--- config.mk ---
export PLATFORM = asap7
export DESIGN_NAME = vga_timing_gen
export DESIGN_NICKNAME = d
export VERILOG_FILES = /design/src/rtl/vga_timing_pkg.sv /design/src/rtl/vga_axis_counter.sv /design/src/rtl/vga_timing_gen.sv
export SDC_FILE = /design/constraint.sdc
export NUM_CORES = 1
export LEC_CHECK = 0
export BUFFER_PORTS_ARGS = -buffer_cell BUFx2_ASAP7_75t_R
export CORE_UTILIZATION = 30
export CORNER = TC
export CTS_BUF_LIST = BUFx4_ASAP7_75t_R BUFx8_ASAP7_75t_R BUFx16f_ASAP7_75t_R
export CTS_CLUSTER_SIZE = 30
export DETAILED_ROUTE_END_ITERATION = 8
export GPL_ROUTABILITY_DRIVEN = 0
export PLACE_DENSITY_LB_ADDON = 0.15
export SLEW_MARGIN = 20
export SYNTH_ARGS = -nofsm -noshare
export SYNTH_HDL_FRONTEND = slang
export SYNTH_HIERARCHICAL = 1
export SYNTH_MINIMUM_KEEP_SIZE = 0
export SYNTH_SLANG_ARGS = --single-unit
--- constraint.sdc ---
# times in ps, capacitances in fF
create_clock -name clk -period 380 [get_ports clk]
set_input_delay 114 -clock clk [delete_from_list [all_inputs] [get_ports clk]]
set_output_delay 114 -clock clk [all_outputs]
set_load 1 [all_outputs]
--- src/rtl/vga_timing_pkg.sv ---
// -----------------------------------------------------------------------------
// vga_timing_pkg
//   Shared definitions for the VGA raster timing generator:
//     - default timing constants for 640x480@60 and 800x600@60
//     - axis_region_e : which part of a line/frame an axis counter is in
//     - total()       : sum of the four segments of one axis
// -----------------------------------------------------------------------------
package vga_timing_pkg;

   // 640x480 @ 60 Hz (25.175 MHz pixel clock)
   localparam int VGA640_H_ACTIVE = 640;
   localparam int VGA640_H_FP     = 16;
   localparam int VGA640_H_SYNC   = 96;
   localparam int VGA640_H_BP     = 48;
   localparam int VGA640_V_ACTIVE = 480;
   localparam int VGA640_V_FP     = 10;
   localparam int VGA640_V_SYNC   = 2;
   localparam int VGA640_V_BP     = 33;

   // 800x600 @ 60 Hz (40 MHz pixel clock, positive syncs)
   localparam int SVGA800_H_ACTIVE = 800;
   localparam int SVGA800_H_FP     = 40;
   localparam int SVGA800_H_SYNC   = 128;
   localparam int SVGA800_H_BP     = 88;
   localparam int SVGA800_V_ACTIVE = 600;
   localparam int SVGA800_V_FP     = 1;
   localparam int SVGA800_V_SYNC   = 4;
   localparam int SVGA800_V_BP     = 23;

   // Segments of one axis, in counting order.
   typedef enum logic [1:0] {
      REG_ACTIVE = 2'd0,
      REG_FP     = 2'd1,
      REG_SYNC   = 2'd2,
      REG_BP     = 2'd3
   } axis_region_e;

   // Number of counts in one full line (or frame, in lines).
   function automatic int total(input int active, input int fp,
                                input int sync, input int bp);
      return active + fp + sync + bp;
   endfunction

endpackage

--- src/rtl/vga_axis_counter.sv ---
// -----------------------------------------------------------------------------
// vga_axis_counter
//   One dimension of the raster: a modulo-TOTAL counter plus decode of the
//   current count into active / sync regions.
// Ports:
//   clk, reset  - clock, asynchronous active-high reset (counter -> 0)
//   en          - advance the counter on this clock edge
//   cnt         - current count, 0..TOTAL-1
//   wrap        - count is TOTAL-1 (next enabled edge returns to 0)
//   active      - count lies in the visible segment
//   sync_on     - count lies in the sync segment (polarity applied by caller)
// -----------------------------------------------------------------------------
module vga_axis_counter
   import vga_timing_pkg::*;
#(
   parameter int ACTIVE  = 640,
   parameter int FP      = 16,
   parameter int SYNC    = 96,
   parameter int BP      = 48,
   parameter int COORD_W = 11
) (
   input  logic               clk,
   input  logic               reset,
   input  logic               en,
   output logic [COORD_W-1:0] cnt,
   output logic               wrap,
   output logic               active,
   output logic               sync_on
);

   localparam int TOTAL = total(ACTIVE, FP, SYNC, BP);

   localparam logic [COORD_W-1:0] LAST = COORD_W'(TOTAL - 1);

   // Segment boundaries are kept one bit wider than the counter so that an
   // end boundary equal to 2**COORD_W does not wrap to zero.
   localparam logic [COORD_W:0] ACTIVE_END = (COORD_W+1)'(ACTIVE);
   localparam logic [COORD_W:0] FP_END     = (COORD_W+1)'(ACTIVE + FP);
   localparam logic [COORD_W:0] SYNC_END   = (COORD_W+1)'(ACTIVE + FP + SYNC);

   logic [COORD_W-1:0] cnt_q;
   logic [COORD_W-1:0] cnt_d;
   logic [COORD_W:0]   cnt_x;
   axis_region_e       region;

   assign cnt_x = {1'b0, cnt_q};
   assign wrap  = (cnt_q == LAST);

   always_comb begin
      cnt_d = cnt_q;
      if (en) begin
         cnt_d = wrap ? '0 : cnt_q + 1'b1;
      end
   end

   always_ff @(posedge clk or posedge reset) begin
      if (reset) begin
         cnt_q <= '0;
      end else begin
         cnt_q <= cnt_d;
      end
   end

   always_comb begin
      region = REG_BP;
      if (cnt_x < ACTIVE_END) begin
         region = REG_ACTIVE;
      end else if (cnt_x < FP_END) begin
         region = REG_FP;
      end else if (cnt_x < SYNC_END) begin
         region = REG_SYNC;
      end
   end

   assign cnt     = cnt_q;
   assign active  = (region == REG_ACTIVE);
   assign sync_on = (region == REG_SYNC);

endmodule

--- src/rtl/vga_timing_gen.sv ---
// -----------------------------------------------------------------------------
// vga_timing_gen
//   Parametrised VGA raster timing generator with pixel clock-enable,
//   programmable sync polarity, line/frame strobes and a look-ahead fetch
//   address that leads the displayed position by LOOKAHEAD pixel counts.
// Ports:
//   clk, reset      - clock, asynchronous active-high reset
//   pix_en          - pixel strobe; timing advances only on edges with pix_en=1
//   h_sync, v_sync  - sync outputs, asserted level H_POL / V_POL
//   display_enable  - registered position is visible
//   column, row     - visible coordinate, 0 while blanked
//   line_start      - one-clock pulse when registered h position is 0
//   frame_start     - one-clock pulse when registered position is (0,0)
//   fetch_valid     - look-ahead position is visible
//   fetch_column/row- look-ahead coordinate, 0 when fetch_valid=0
// All outputs are registered: an enabled edge captures the decode of the
// current counter position, then the counters advance (latency 1 clock).
// -----------------------------------------------------------------------------
module vga_timing_gen
   import vga_timing_pkg::*;
#(
   parameter int H_ACTIVE  = VGA640_H_ACTIVE,
   parameter int H_FP      = VGA640_H_FP,
   parameter int H_SYNC    = VGA640_H_SYNC,
   parameter int H_BP      = VGA640_H_BP,
   parameter bit H_POL     = 1'b0,
   parameter int V_ACTIVE  = VGA640_V_ACTIVE,
   parameter int V_FP      = VGA640_V_FP,
   parameter int V_SYNC    = VGA640_V_SYNC,
   parameter int V_BP      = VGA640_V_BP,
   parameter bit V_POL     = 1'b0,
   parameter int COORD_W   = 11,
   parameter int LOOKAHEAD = 2
) (
   input  logic               clk,
   input  logic               reset,
   input  logic               pix_en,
   output logic               h_sync,
   output logic               v_sync,
   output logic               display_enable,
   output logic [COORD_W-1:0] column,
   output logic [COORD_W-1:0] row,
   output logic               line_start,
   output logic               frame_start,
   output logic               fetch_valid,
   output logic [COORD_W-1:0] fetch_column,
   output logic [COORD_W-1:0] fetch_row
);

   localparam int H_TOTAL = total(H_ACTIVE, H_FP, H_SYNC, H_BP);
   localparam int V_TOTAL = total(V_ACTIVE, V_FP, V_SYNC, V_BP);
   localparam longint MAX_COUNTS = longint'(1) << COORD_W;

   // Parameter sanity: counters must hold a full line/frame and the fetch
   // address may lead by at most the horizontal blanking minus one.
   generate
      if (longint'(H_TOTAL) > MAX_COUNTS) begin : g_h_total_too_big
         $error("vga_timing_gen: H_TOTAL exceeds 2**COORD_W");
      end
      if (longint'(V_TOTAL) > MAX_COUNTS) begin : g_v_total_too_big
         $error("vga_timing_gen: V_TOTAL exceeds 2**COORD_W");
      end
      if (LOOKAHEAD < 0 || LOOKAHEAD > H_FP + H_SYNC + H_BP - 1) begin : g_lookahead_range
         $error("vga_timing_gen: LOOKAHEAD outside 0..H_FP+H_SYNC+H_BP-1");
      end
   endgenerate

   localparam logic [COORD_W:0] H_TOTAL_X   = (COORD_W+1)'(H_TOTAL);
   localparam logic [COORD_W:0] H_ACTIVE_X  = (COORD_W+1)'(H_ACTIVE);
   localparam logic [COORD_W:0] V_ACTIVE_X  = (COORD_W+1)'(V_ACTIVE);
   localparam logic [COORD_W:0] LOOKAHEAD_X = (COORD_W+1)'(LOOKAHEAD);

   // ------------------------------------------------------------------ axes
   logic [COORD_W-1:0] h_cnt;
   logic [COORD_W-1:0] v_cnt;
   logic               h_wrap;
   logic               v_wrap;
   logic               h_active;
   logic               v_active;
   logic               h_sync_on;
   logic               v_sync_on;
   logic               v_en;

   // The vertical counter steps once per line, on the edge where H wraps.
   assign v_en = pix_en & h_wrap;

   vga_axis_counter #(
      .ACTIVE  (H_ACTIVE),
      .FP      (H_FP),
      .SYNC    (H_SYNC),
      .BP      (H_BP),
      .COORD_W (COORD_W)
   ) u_h_axis (
      .clk     (clk),
      .reset   (reset),
      .en      (pix_en),
      .cnt     (h_cnt),
      .wrap    (h_wrap),
      .active  (h_active),
      .sync_on (h_sync_on)
   );

   vga_axis_counter #(
      .ACTIVE  (V_ACTIVE),
      .FP      (V_FP),
      .SYNC    (V_SYNC),
      .BP      (V_BP),
      .COORD_W (COORD_W)
   ) u_v_axis (
      .clk     (clk),
      .reset   (reset),
      .en      (v_en),
      .cnt     (v_cnt),
      .wrap    (v_wrap),
      .active  (v_active),
      .sync_on (v_sync_on)
   );

   // ------------------------------------------------------------ look-ahead
   // fh never exceeds 2*H_TOTAL-2, so one extra bit is enough; a single
   // conditional subtract folds it back into the line and carries into v.
   logic [COORD_W:0]   fh_sum;
   logic [COORD_W:0]   fh;
   logic [COORD_W-1:0] fv;
   logic               f_visible;

   always_comb begin
      fh_sum = {1'b0, h_cnt} + LOOKAHEAD_X;
      fh     = fh_sum;
      fv     = v_cnt;
      if (fh_sum >= H_TOTAL_X) begin
         fh = fh_sum - H_TOTAL_X;
         fv = v_wrap ? '0 : v_cnt + 1'b1;
      end
      f_visible = (fh < H_ACTIVE_X) && ({1'b0, fv} < V_ACTIVE_X);
   end

   // ------------------------------------------------------ output registers
   logic               h_sync_q,         h_sync_d;
   logic               v_sync_q,         v_sync_d;
   logic               display_enable_q, display_enable_d;
   logic [COORD_W-1:0] column_q,         column_d;
   logic [COORD_W-1:0] row_q,            row_d;
   logic               line_start_q,     line_start_d;
   logic               frame_start_q,    frame_start_d;
   logic               fetch_valid_q,    fetch_valid_d;
   logic [COORD_W-1:0] fetch_column_q,   fetch_column_d;
   logic [COORD_W-1:0] fetch_row_q,      fetch_row_d;
   logic               visible;

   assign visible = h_active & v_active;

   always_comb begin
      // Level outputs hold between pixel strobes; strobes last one clock.
      h_sync_d         = h_sync_q;
      v_sync_d         = v_sync_q;
      display_enable_d = display_enable_q;
      column_d         = column_q;
      row_d            = row_q;
      fetch_valid_d    = fetch_valid_q;
      fetch_column_d   = fetch_column_q;
      fetch_row_d      = fetch_row_q;
      line_start_d     = 1'b0;
      frame_start_d    = 1'b0;

      if (pix_en) begin
         h_sync_d         = h_sync_on ? H_POL : ~H_POL;
         v_sync_d         = v_sync_on ? V_POL : ~V_POL;
         display_enable_d = visible;
         column_d         = visible ? h_cnt : '0;
         row_d            = visible ? v_cnt : '0;
         fetch_valid_d    = f_visible;
         fetch_column_d   = f_visible ? fh[COORD_W-1:0] : '0;
         fetch_row_d      = f_visible ? fv : '0;
         line_start_d     = (h_cnt == '0);
         frame_start_d    = (h_cnt == '0) && (v_cnt == '0);
      end
   end

   always_ff @(posedge clk or posedge reset) begin
      if (reset) begin
         h_sync_q         <= ~H_POL;
         v_sync_q         <= ~V_POL;
         display_enable_q <= 1'b0;
         column_q         <= '0;
         row_q            <= '0;
         line_start_q     <= 1'b0;
         frame_start_q    <= 1'b0;
         fetch_valid_q    <= 1'b0;
         fetch_column_q   <= '0;
         fetch_row_q      <= '0;
      end else begin
         h_sync_q         <= h_sync_d;
         v_sync_q         <= v_sync_d;
         display_enable_q <= display_enable_d;
         column_q         <= column_d;
         row_q            <= row_d;
         line_start_q     <= line_start_d;
         frame_start_q    <= frame_start_d;
         fetch_valid_q    <= fetch_valid_d;
         fetch_column_q   <= fetch_column_d;
         fetch_row_q      <= fetch_row_d;
      end
   end

   assign h_sync         = h_sync_q;
   assign v_sync         = v_sync_q;
   assign display_enable = display_enable_q;
   assign column         = column_q;
   assign row            = row_q;
   assign line_start     = line_start_q;
   assign frame_start    = frame_start_q;
   assign fetch_valid    = fetch_valid_q;
   assign fetch_column   = fetch_column_q;
   assign fetch_row      = fetch_row_q;

endmodule
# [Yosys cells after proc, flatten, opt, wreduce, memory -nomap -nowiden]
# Cells that the tools add are included.
[word_totals] latchBits=0 elab_cells=55 ram_bits=0 ff_bits=72 output_inout_bits=50 memories=0 romBits=0
[op_classes] n_div=0 n_mul=0 eq_ne=4 muxes=18 n_lt_le_gt_ge=9 bitwise_logic=2 n_reduce_logical=6 shift=0 n_addsub=4
[op_table] op="11-bit 2-to-1 mux" n=7
[op_table] op="11-bit by 9-bit < comparator with 1-bit output (second input constant)" n=4
[op_table] op="11-bit by 10-bit < comparator with 1-bit output (second input constant)" n=3
[op_table] op="11-bit by 1-bit adder with 11-bit output (second input constant)" n=2
[op_table] op="11-bit by 10-bit == test with 1-bit output (second input constant)" n=2
[op_table] op="11-bit zero test" n=2
[op_table] op="11-bit by 2-bit adder with 12-bit output (second input constant)" n=1
[op_table] op="12-bit by 10-bit greater-or-equal comparator with 1-bit output (second input constant)" n=1
[op_table] op="12-bit by 10-bit < comparator with 1-bit output (second input constant)" n=1
[op_table] op="12-bit 2-to-1 mux" n=1
[op_table] op="12-bit by 10-bit subtractor with 12-bit output (second input constant)" n=1
[op_table] op="2-bit 2-to-1 mux" n=4
[op_table] op="1-bit 2-to-1 mux" n=6
[op_table] op="2-bit == test (second input constant)" n=2
[op_table] op="2-bit zero test" n=2
[op_table] op="1-bit AND" n=2
[op_table] op="1-bit logical AND" n=2

# [Logic depth before layout (Yosys ltp)]
# Gate-level depths: netlist (run 1).
[logic_depth] ltp_word=7 ltp_mapped=10 mapped_depth_nobuf=9

# [Hierarchy]
# Netlist (run 1), hierarchy kept.
[by_module_without_submodules] mod="vga_timing_gen" cells_each=283 instances=1 area_per_inst_um2=39.599
[by_module_without_submodules] mod="vga_axis_counter at u_h_axis" cells_each=64 instances=1 area_per_inst_um2=8.938
[by_module_without_submodules] mod="vga_axis_counter at u_v_axis" cells_each=60 instances=1 area_per_inst_um2=8.719

# [Least setup slack after synthesis (run 1)]
# OpenSTA, ideal clock, no wires.
[synth_timing] path_kind="register -> register" startpoint="reg u_v_axis.cnt_q[4], in the netlist u_v_axis/cnt[4]" endpoint="reg fetch_column_q[0], in the netlist fetch_column[0]" required_ps=361.1 slack_ps=-1.7 stages_incl_launch_ff=11 arrival_time_ps=362.8 setup_time_ps=18.9 path_buffers=1 path_cell_list="DFFASRHQNx1 INVx2 OR5x1 NOR3x1 INVx1 AND2x2 AO32x1 OA211x2 AOI211x1 BUFx6f AO22x2"
[synth_between] elab_chain_cells=6 elab_cells_between_ends=7
[synth_lines] element="from (decl)" line="vga_axis_counter.sv:41" rtl="logic [COORD_W-1:0] cnt_q;"
[synth_lines] element="from (signal assigned)" line="vga_axis_counter.sv:60" rtl="cnt_q <= cnt_d;"
[synth_lines] element="11-bit by 10-bit == test with 1-bit output" line="vga_axis_counter.sv:47" rtl="assign wrap = (cnt_q == LAST);"
[synth_lines] element="net v_wrap" line="vga_timing_gen.sv:77" rtl="logic v_wrap;"
[synth_lines] element="11-bit 2-to-1 mux" line="vga_timing_gen.sv:133" rtl="fv = v_wrap ? '0 : v_cnt + 1'b1;"
[synth_lines] element="11-bit 2-to-1 mux" line="vga_timing_gen.sv:131" rtl="if (fh_sum >= H_TOTAL_X) begin"
[synth_lines] element="11-bit by 9-bit < comparator with 1-bit output" line="vga_timing_gen.sv:135" rtl="f_visible = (fh < H_ACTIVE_X) && ({1'b0, fv} < V_ACTIVE_X);"
[synth_lines] element="1-bit logical AND" line="vga_timing_gen.sv:135"
[synth_lines] element="11-bit 2-to-1 mux" line="vga_timing_gen.sv:173" rtl="fetch_column_d = f_visible ? fh[COORD_W-1:0] : '0;"
[synth_lines] element="to (signal assigned)" line="vga_timing_gen.sv:201" rtl="fetch_column_q <= fetch_column_d;"
[synth_lines] element="to (decl)" line="vga_timing_gen.sv:147" rtl="logic [COORD_W-1:0] fetch_column_q, fetch_column_d;"
# The timed path passes the listed nets, and every way through them passes these cells.
# A chain may end at the register's enable or synchronous reset.

# [Worst setup path in the final report (run 1)]
[layout_timing] startpoint="reg u_h_axis.cnt_q[2], in the netlist u_h_axis/cnt[2]" endpoint="reg u_v_axis.cnt_q[7], in the netlist u_v_axis/cnt[7]"
[layout_between] elab_chain_cells=2
[layout_lines] element="from (decl)" line="vga_axis_counter.sv:41"
[layout_lines] element="from (signal assigned)" line="vga_axis_counter.sv:60"
[layout_lines] element="11-bit by 10-bit == test with 1-bit output" line="vga_axis_counter.sv:47"
[layout_lines] element="net h_wrap" line="vga_timing_gen.sv:76" rtl="logic h_wrap;"
[layout_lines] element="1-bit AND" line="vga_timing_gen.sv:85" rtl="assign v_en = pix_en & h_wrap;"
[layout_lines] element="net v_en" line="vga_timing_gen.sv:82" rtl="logic v_en;"
# The timed path passes the listed nets, and every way through them passes these cells.

==> out/summary.txt, run 1 <==
I/O pin count: 53
Hold Path Cell Cnt: 1
Sw Share: 0.404
Worst R2R End: u_v_axis/cnt[7]
Congestion Overflow GR: 0
TNS Setup: 0 ps
Max FO, Critical Path: 7
# rows: 50
largest net degree at the start of global routing: 29
Final period util: 0.977
Reg2Reg Depth: 9
list of most frequent post-synthesis cells: INVx1, DFFASRHQNx1, AO22x1, XNOR2x2, OR4x1
max-cap violations: 0
vias per cell: 6.35
FMAX: 2690 MHz
status: complete, no violations
area grow syn2layout: 22.0%
gr usage total: 0.0664
Worst R2R Setup Slack: 9 ps
fill cell count: 941
final instance area: 69.9 um^2
Die Y: 15.8 um
starting density of the core: 0.308
via count: 4178
Tmin final: 371 ps
RSZ-0062 raised after global routing: false
Num Clock Sinks: 69
R2R Path Start: u_h_axis/cnt[2]
Slew headroom: 0.681
Nets: 556
Internal: 0.312 mW
required time worst endpoint: 427 ps
Logic pwr share: 0.418
Slew Limit Fails: 0
sequential element share of the synthesized area: 0.457
CTS tree: built
Mapped Cells: 407
top-area cell type share of the netlist area: 0.457
final wirelength: 1.31 mm
Clk pwr share: 0.252
Yosys top cell by area: DFFASRHQNx1
Peak VDD IR: 0.00242 V
vias in the first global route: 3937
cell area after synthesis: 57.3 um^2
CTS clock-pin slew for the worst setup and hold paths: 23 ps
HP Start: fetch_column[8]
Critical Path End Type: flop
leakage: 53.5 nW
routed len/inst: 2.00 um
Yosys warnings: 34
HP Class: reg -> reg
Worst-Skew Late Latency: 64 ps
antenna viol nets, final: 0
Setup-failing EPs final: 0
DRT iter0 DRCs: 153
crit path launch type: flop
crit path from: u_h_axis/cnt[2]
Placed Instance Area: 68.1 um^2
die area: 250 um^2
Final Power: 0.523 mW
Top FF cell, synth: DFFASRHQNx1
Ant. Diodes: 0
actual transition at the worst max-transition pin: 102 ps
first-pass GRT wire length: 2.07 mm
IO Port Bufs: 49
Worst Clk Skew: 4.48 ps
critical path arrival: 419 ps
most frequent cell after synthesis: INVx1
Post-synth ARST share: 1.00
Flop pwr share: 0.330
CTS buffer count: 9
DRC Markers: 0
share of cells above drive strength 1: 0.333
top cells by area, synth: DFFASRHQNx1, INVx1, AO22x1, XNOR2x2, OR4x1
Yosys reg bits: 69
Die W: 15.8 um
CTS max path bufs: 2
Net Switching: 0.211 mW
Synth Area per Inst: 0.141 um^2
Core ar.: 186 um^2
Synth cell types: 34
first-pass iteration count of the detailed router: 3
CTS H-tree depth: 3
Detail Placement HPWL: 970 um
Clock Root Buffer: BUFx4
worst hold endpoint: fetch_column[8]
endpoints failing hold: 0
Crit Path Class: reg -> reg
Pwr Density: 7490 nW/um^2
==> power by group through the flow <==
stage / sequential [mW] / combinational, mW / clock [mW]
final: 0.172 / 0.219 / 0.132
after global routing: 0.174 / 0.231 / 0.142
after CTS: 0.173 / 0.218 / 0.135
after detailed placement: 0.177 / 0.218 / 0
after global placement: 0.177 / 0.217 / 0
after floorplan: 0.179 / 0.179 / 0
==> timing repair <==
item	CTS	global route
setup endpoints to repair	0	15
gates resized for setup	0	3
setup buffers	0	2
hold buffers	0	0
==> sequential cells by signal (all words and copies together), names as in the netlist <==
signal	cells
h_sync	1
frame_start	1
fetch_column	10
fetch_valid	1
u_h_axis/cnt	11
display_enable	1
line_start	1
fetch_row	9
row	11
u_v_axis/cnt	11
column	11
v_sync	1
==> routing by layer <==
metal,track usage,vias to the layer above,wire length [um]
M1,-,1587,-
M2,0.163,2371,582
M3,0.122,183,605
M4,0.0161,37,85
M5,0.0248,0,40
M6,0,0,0
M7,0,-,0
==> cell families after synthesis <==
kind of cell    count (synthesis)  share of synthesized area
compound gates                 90                      0.196
xor+xnor                       20                     0.0565
buf+inv                       116                      0.109
flops                          69                      0.457
other cells                     4                    0.00306
simple gates                  108                      0.179
==> layout by cell type (no fill, tap or decap), types with 14 or more instances in the layout <==
cell type | synthesis | layout
INVx1 | 89 | 87
DFFASRHQNx1 | 69 | 69
TIEHIx1 | 3 | 69
BUFx2 | 13 | 49
BUFx3 | 5 | 40
AO22x1 | 23 | 23
XNOR2x2 | 16 | 16
OR4x1 | 15 | 15
AND2x2 | 14 | 14
==> stage by stage <==
stage	hold WS [ps]	util	setup slack, ps	instances
after floorplan	53.9	-	5.85	475
after global placement	60.0	0.366	9.25	640
after detailed placement	58.4	0.366	2.21	640
after CTS	59.0	0.374	0.471	656
after global routing	60.6	0.376	1.83	658
final	58.7	0.376	8.60	658
==> worst max path at each step <==
| stage | endpoint | slack (ps) | cells after the start |
|---|---|---|---|
| final | u_v_axis/cnt[7] | 9 | 9 |
| after global routing | fetch_row[1] | 2 | 10 |
| after CTS | fetch_row[1] | 0.5 | 10 |
| after detailed placement | fetch_row[1] | 2 | 10 |
| after global placement | fetch_row[1] | 9 | 10 |
| after floorplan | fetch_column[0] | 6 | 10 |
==> worst max-delay path: stages (launching register included) <==
cell and delay (ps):
DFFASRHQNx1 72, OR3x1 39, OR3x1 34, INVx1 11, AND4x1 30, AND2x2 27, INVx1 12, OR5x2 63
OR3x1 36, XNOR2x2 29
==> layout make-up <==
class | count | area (um^2) | area share
clock buffer | 9 | 0.919 | 0.0131
clock inverter | 7 | 0.496 | 0.00710
inverter | 93 | 4.16 | 0.0595
tie | 72 | 3.15 | 0.0451
timing repair buffer | 90 | 7.22 | 0.103
sequential | 69 | 26.2 | 0.374
tap | 100 | 2.92 | 0.0417
multi-input combinational | 218 | 24.8 | 0.356
No activity file was read; power rests on OpenSTA's default activity.
==> run 2: changes to the inputs <==
CORE_UTILIZATION = 40   (was 30)
clock period = 370 ps   (was 380 ps; I/O delays follow)
==> run 2 against run 1 <==
  * Cell count fell by 1.5%
  * Sequential share of layout area fell by 0.10 points
  * Setup slack got worse by 2.5 ps
  * Clock skew decreased by 0.25 ps
  * Register-to-register slack got worse by 2 ps
==> out/summary.txt, run 2 (same netlist as run 1, synthesis figures left out) <==
status: complete, no violations
Sw Share: 0.377
Clock Root Buffer: BUFx4
Slew headroom: 0.552
Worst R2R Setup Slack: 6 ps
worst hold endpoint: fetch_column[7]
largest net degree at the start of global routing: 29
IO Port Bufs: 49
Tmin final: 364 ps
vias per cell: 6.48
first-pass iteration count of the detailed router: 2
Ant. Diodes: 0
first-pass GRT wire length: 1.96 mm
via count: 4198
R2R Path Start: u_h_axis/cnt[2]
critical path arrival: 410 ps
CP delay by family, top: simple AND/OR/NAND/NOR gates
Internal: 0.352 mW
most frequent cells in the layout: INVx1, DFFASRHQNx1, TIEHIx1, BUFx2, BUFx3
Worst Clk Skew: 4.22 ps
Setup-failing EPs final: 0
Worst R2R End: u_v_axis/cnt[7]
Logic pwr share: 0.407
TNS Setup: 0 ps
Slew Limit Fails: 0
Net Switching: 0.213 mW
Pwr Density: 8070 nW/um^2
Critical Path End Type: flop
Final period util: 0.984
Die W: 14.0 um
crit path launch type: flop
CP max stage delay: 68 ps
CTS tree: built
max-cap violations: 0
# rows: 44
routed len/inst: 1.90 um
CTS buffer count: 9
FMAX: 2750 MHz
Final Power: 0.565 mW
HP Start: fetch_column[7]
crit path buf inv count: 2
Reg2Reg Depth: 9
Nets: 558
Clk pwr share: 0.280
endpoints failing hold: 0
commonest non-fill, non-tap cell in the layout: INVx1
DRT iter0 DRCs: 152
final wirelength: 1.23 mm
HP Class: reg -> reg
Congestion Overflow GR: 0
DRC Markers: 0
Hold Path Cell Cnt: 1
antenna viol nets, final: 0
fill cell count: 759
I/O pin count: 53
Peak VDD IR: 0.00273 V
CTS clock-pin slew for the worst setup and hold paths: 23 ps
die area: 195 um^2
starting density of the core: 0.404
area grow syn2layout: 22.3%
Crit Path Class: reg -> reg
Max FO, Critical Path: 5
Flop pwr share: 0.313
CTS H-tree depth: 3
vias in the first global route: 3889
cell mode on critical path: OR3x1
required time worst endpoint: 416 ps
CTS max path bufs: 2
gr usage total: 0.0787
Slowest-stage cell, CP: DFFASRHQNx1
Num Clock Sinks: 69
crit-path cells: OR3x1, OR3x1, INVx1, AND4x1, AND2x4, INVx4, OR5x1, OR3x1, XNOR2x2
Die Y: 14.0 um
leakage: 54.7 nW
share of cells above drive strength 1: 0.336
Core ar.: 142 um^2
actual transition at the worst max-transition pin: 143 ps
Worst-Skew Late Latency: 64 ps
Detail Placement HPWL: 911 um
## run 2: cell types whose count changed in the layout (fill, tap and decap cells not counted), sizes merged
cell | before | now
INV | 100 | 96
BUF | 99 | 105
## run 2: worst max-delay path by stage
stage                                start               to  cells past startpoint
after floorplan            u_v_axis/cnt[4]  fetch_column[0]                     10
after global routing       u_h_axis/cnt[2]  u_v_axis/cnt[7]                      9
after CTS                 u_v_axis/cnt[10]     fetch_row[1]                     10
final                      u_h_axis/cnt[2]  u_v_axis/cnt[7]                      9
after detailed placement  u_v_axis/cnt[10]     fetch_row[1]                     10
after global placement    u_v_axis/cnt[10]     fetch_row[1]                     10
## run 2: through the flow
| step | setup slack (ps) | instance area [um^2] | hold slack [ps] | utilization | instances |
|---|---|---|---|---|---|
| 2_1_floorplan | 3.47 | 60.3 | 53.9 | - | 475 |
| 3_5_place_dp | 6.92 | 67.9 | 56.3 | 0.479 | 629 |
| 5_1_grt | -0.485 | 70.0 | 57.2 | 0.494 | 648 |
| 4_1_cts | 4.19 | 69.7 | 55.6 | 0.491 | 645 |
| 3_3_place_gp | 11.8 | 67.9 | 55.7 | 0.479 | 629 |
| 6_report | 6.10 | 70.0 | 55.4 | 0.494 | 648 |
## run 2: metal layers
metal / vias to the layer above / GRT usage / routed length, um
M5: 0 / 0.0267 / 38
M7: - / 0 / 0
M2: 2371 / 0.187 / 519
M1: 1591 / - / -
M4: 46 / 0.0233 / 82
M3: 190 / 0.149 / 588
M6: 0 / 0 / 0
## run 2: worst register-to-register path: cells and delay by family, from the launching register on
family | cells | stage delay, ps
simple gates | 6 | 230
buf+inv | 2 | 19
xor+xnor | 1 | 29
flops | 1 | 68
## run 2: layout make-up
cell class              count  area, um^2  share of cell area
clock buffers              13        1.55              0.0221
well taps                  88        2.57              0.0366
inverters                  93        4.21              0.0602
flip-flops and latches     69        26.2               0.373
repair buffers             92        7.44               0.106
tie cells                  72        3.15              0.0450
clock inverters             3       0.219             0.00312
multi-input cells         218        24.8               0.353
## run 2: power by group through the flow
stage	clock network [mW]	logic (mW)	registers, mW
finish	0.158	0.230	0.177
global route	0.169	0.241	0.178
CTS	0.161	0.227	0.177
detailed placement	0	0.226	0.182
global placement	0	0.224	0.182
floorplan	0	0.184	0.184
## run 2: timing repair
| item | 4_1_cts | 5_1_grt |
|---|---|---|
| setup buffers | 0 | 2 |
| endpoints found under the setup margin | 0 | 11 |
| gates resized for setup | 0 | 5 |
| hold buffers | 0 | 0 |
==> run 3: changes to the inputs <==
CTS_BUF_LIST = BUFx8_ASAP7_75t_R   (was BUFx4_ASAP7_75t_R BUFx8_ASAP7_75t_R BUFx16f_ASAP7_75t_R)
==> run 3 against run 2 <==
  * Die area unchanged
  * Global-route usage is essentially flat
  * Clock power rose by 24%
  * Via count rose by 0.12%
  * Flip-flop and latch count unchanged
  * Non-clock buffer count is 1 lower
  * Power is 7.0% higher
  * First-iteration DRC count up 11%
  * Setup slack improved by 1.0 ps
  * Clock skew fell by 1.1 ps
  * Combinational power about the same
  * Cell area grew 0.69%
  * Highest routed layer unchanged
==> out/summary.txt, run 3 (same netlist as run 1, synthesis figures left out) <==
DRC Markers: 0
Slew Limit Fails: 0
via count: 4203
crit path launch type: flop
final instance area: 70.5 um^2
CTS buffer count: 9
Num Clock Sinks: 69
Pwr Density: 8570 nW/um^2
commonest non-fill, non-tap cell in the layout: INVx1
CP Depth: 10
largest net degree at the start of global routing: 29
final non-filler cell total: 647
crit path buf inv count: 3
CTS tree: built
Die Y: 14.0 um
Max FO, Critical Path: 5
# placed instances: 629
dpl ws: 6.92 ps
Worst-Skew Late Latency: 54 ps
Clock Root Buffer: BUFx8
IO Port Bufs: 49
die area: 195 um^2
hold-fix buffer count after cts: 0
leakage: 55.4 nW
Ant. Diodes: 0
routed len/inst: 1.91 um
Crit Path Class: reg -> reg
starting density of the core: 0.404
cell mode on critical path: OR3x1
first-pass GRT wire length: 1.96 mm
Critical Path End Type: flop
Detail Placement HPWL: 911 um
final wirelength: 1.23 mm
antenna viol nets, final: 0
gr usage total: 0.0791
first-pass iteration count of the detailed router: 4
# rows: 44
Core ar.: 142 um^2
Peak VDD IR: 0.00319 V
most frequent cells in the layout: INVx1, DFFASRHQNx1, TIEHIx1, BUFx2, BUFx3
CP delay by family, top: simple AND/OR/NAND/NOR gates
vias in the first global route: 3894
FMAX: 2760 MHz
fill cell count: 756
crit-path cells: OR3x1, OR3x1, INVx1, AND4x1, AND2x4, INVx2, OR5x1, BUFx3, NOR2x1, XNOR2x2
hold slack: 55.5 ps
Final period util: 0.981
CTS clock-pin slew for the worst setup and hold paths: 15 ps
Reg2Reg Depth: 10
Congestion Overflow GR: 0
required time worst endpoint: 417 ps
CP max stage delay: 65 ps
share of cells above drive strength 1: 0.333
final setup margin: 7.14 ps
Slowest-stage cell, CP: DFFASRHQNx1
HP Class: reg -> reg
DRT iter0 DRCs: 168
Setup-failing EPs final: 0
Die W: 14.0 um
critical path arrival: 410 ps
vias per cell: 6.50
area grow syn2layout: 23.2%
Nets: 557
Placed Instance Area: 67.9 um^2
CTS H-tree depth: 3
Final Power: 0.604 mW
I/O pin count: 53
Hold Path Cell Cnt: 1
CTS max path bufs: 2
Worst Clk Skew: 3.11 ps
Slew headroom: 0.553
actual transition at the worst max-transition pin: 143 ps
status: complete, no violations
Tmin final: 363 ps
max-cap violations: 0
endpoints failing hold: 0
[run 3: worst paths after layout]
check	startpoint	slack, ps	to
min in group asynchronous	reset	81	row[8]
max in group asynchronous	reset	192	fetch_row[4]
worst min register to register	fetch_column[7]	55	fetch_column[7]
worst max-delay path	u_h_axis/cnt[2]	7	u_v_axis/cnt[6]
worst max register to register	u_h_axis/cnt[2]	7	u_v_axis/cnt[6]
worst min-delay path	fetch_column[7]	55	fetch_column[7]
[run 3: power breakdown]
part | switching [mW] | internal (mW) | total, mW
logic | 0.119 | 0.111 | 0.230
registers | 0.0141 | 0.164 | 0.178
clock network | 0.0835 | 0.113 | 0.196
[run 3: layout make-up]
class                           instances  area [um^2]  share of cell area
Sequential cell                        69         26.2               0.371
Multi-Input combinational cell        218         24.8               0.351
Timing Repair Buffer                   91         7.35               0.104
Inverter                               93         4.18              0.0593
Tie cell                               72         3.15              0.0447
Tap cell                               88         2.57              0.0364
Clock buffer                           12         2.10              0.0298
Clock inverter                          4        0.262             0.00372
[run 3: through the flow]
stage / TNS, ps / utilization
3_3_place_gp: 0 / 0.479
4_1_cts: 0 / 0.496
5_1_grt: -0.520 / 0.497
2_1_floorplan: 0 / -
6_report: 0 / 0.497
3_5_place_dp: 0 / 0.479
[run 3: timing repair]
| action | CTS | global route |
|---|---|---|
| gates resized for setup | 0 | 3 |
| setup buffers | 0 | 1 |
| endpoints found under the setup margin | 0 | 6 |
[run 3: worst register-to-register path, stage delays in order (launching register included)]
cell         delay [ps]
DFFASRHQNx1          65
OR3x1                38
OR3x1                34
INVx1                11
AND4x1               33
AND2x4               23
INVx2                11
OR5x1                64
BUFx3                31
NOR2x1               12
XNOR2x2              35
[run 3: per-layer routing]
metal	routed length [um]	up-vias	global-route usage
M4	77	43	0.0184
M1	-	1589	-
M5	43	0	0.0318
M6	0	0	0
M2	515	2384	0.188
M7	0	-	0
M3	596	187	0.150
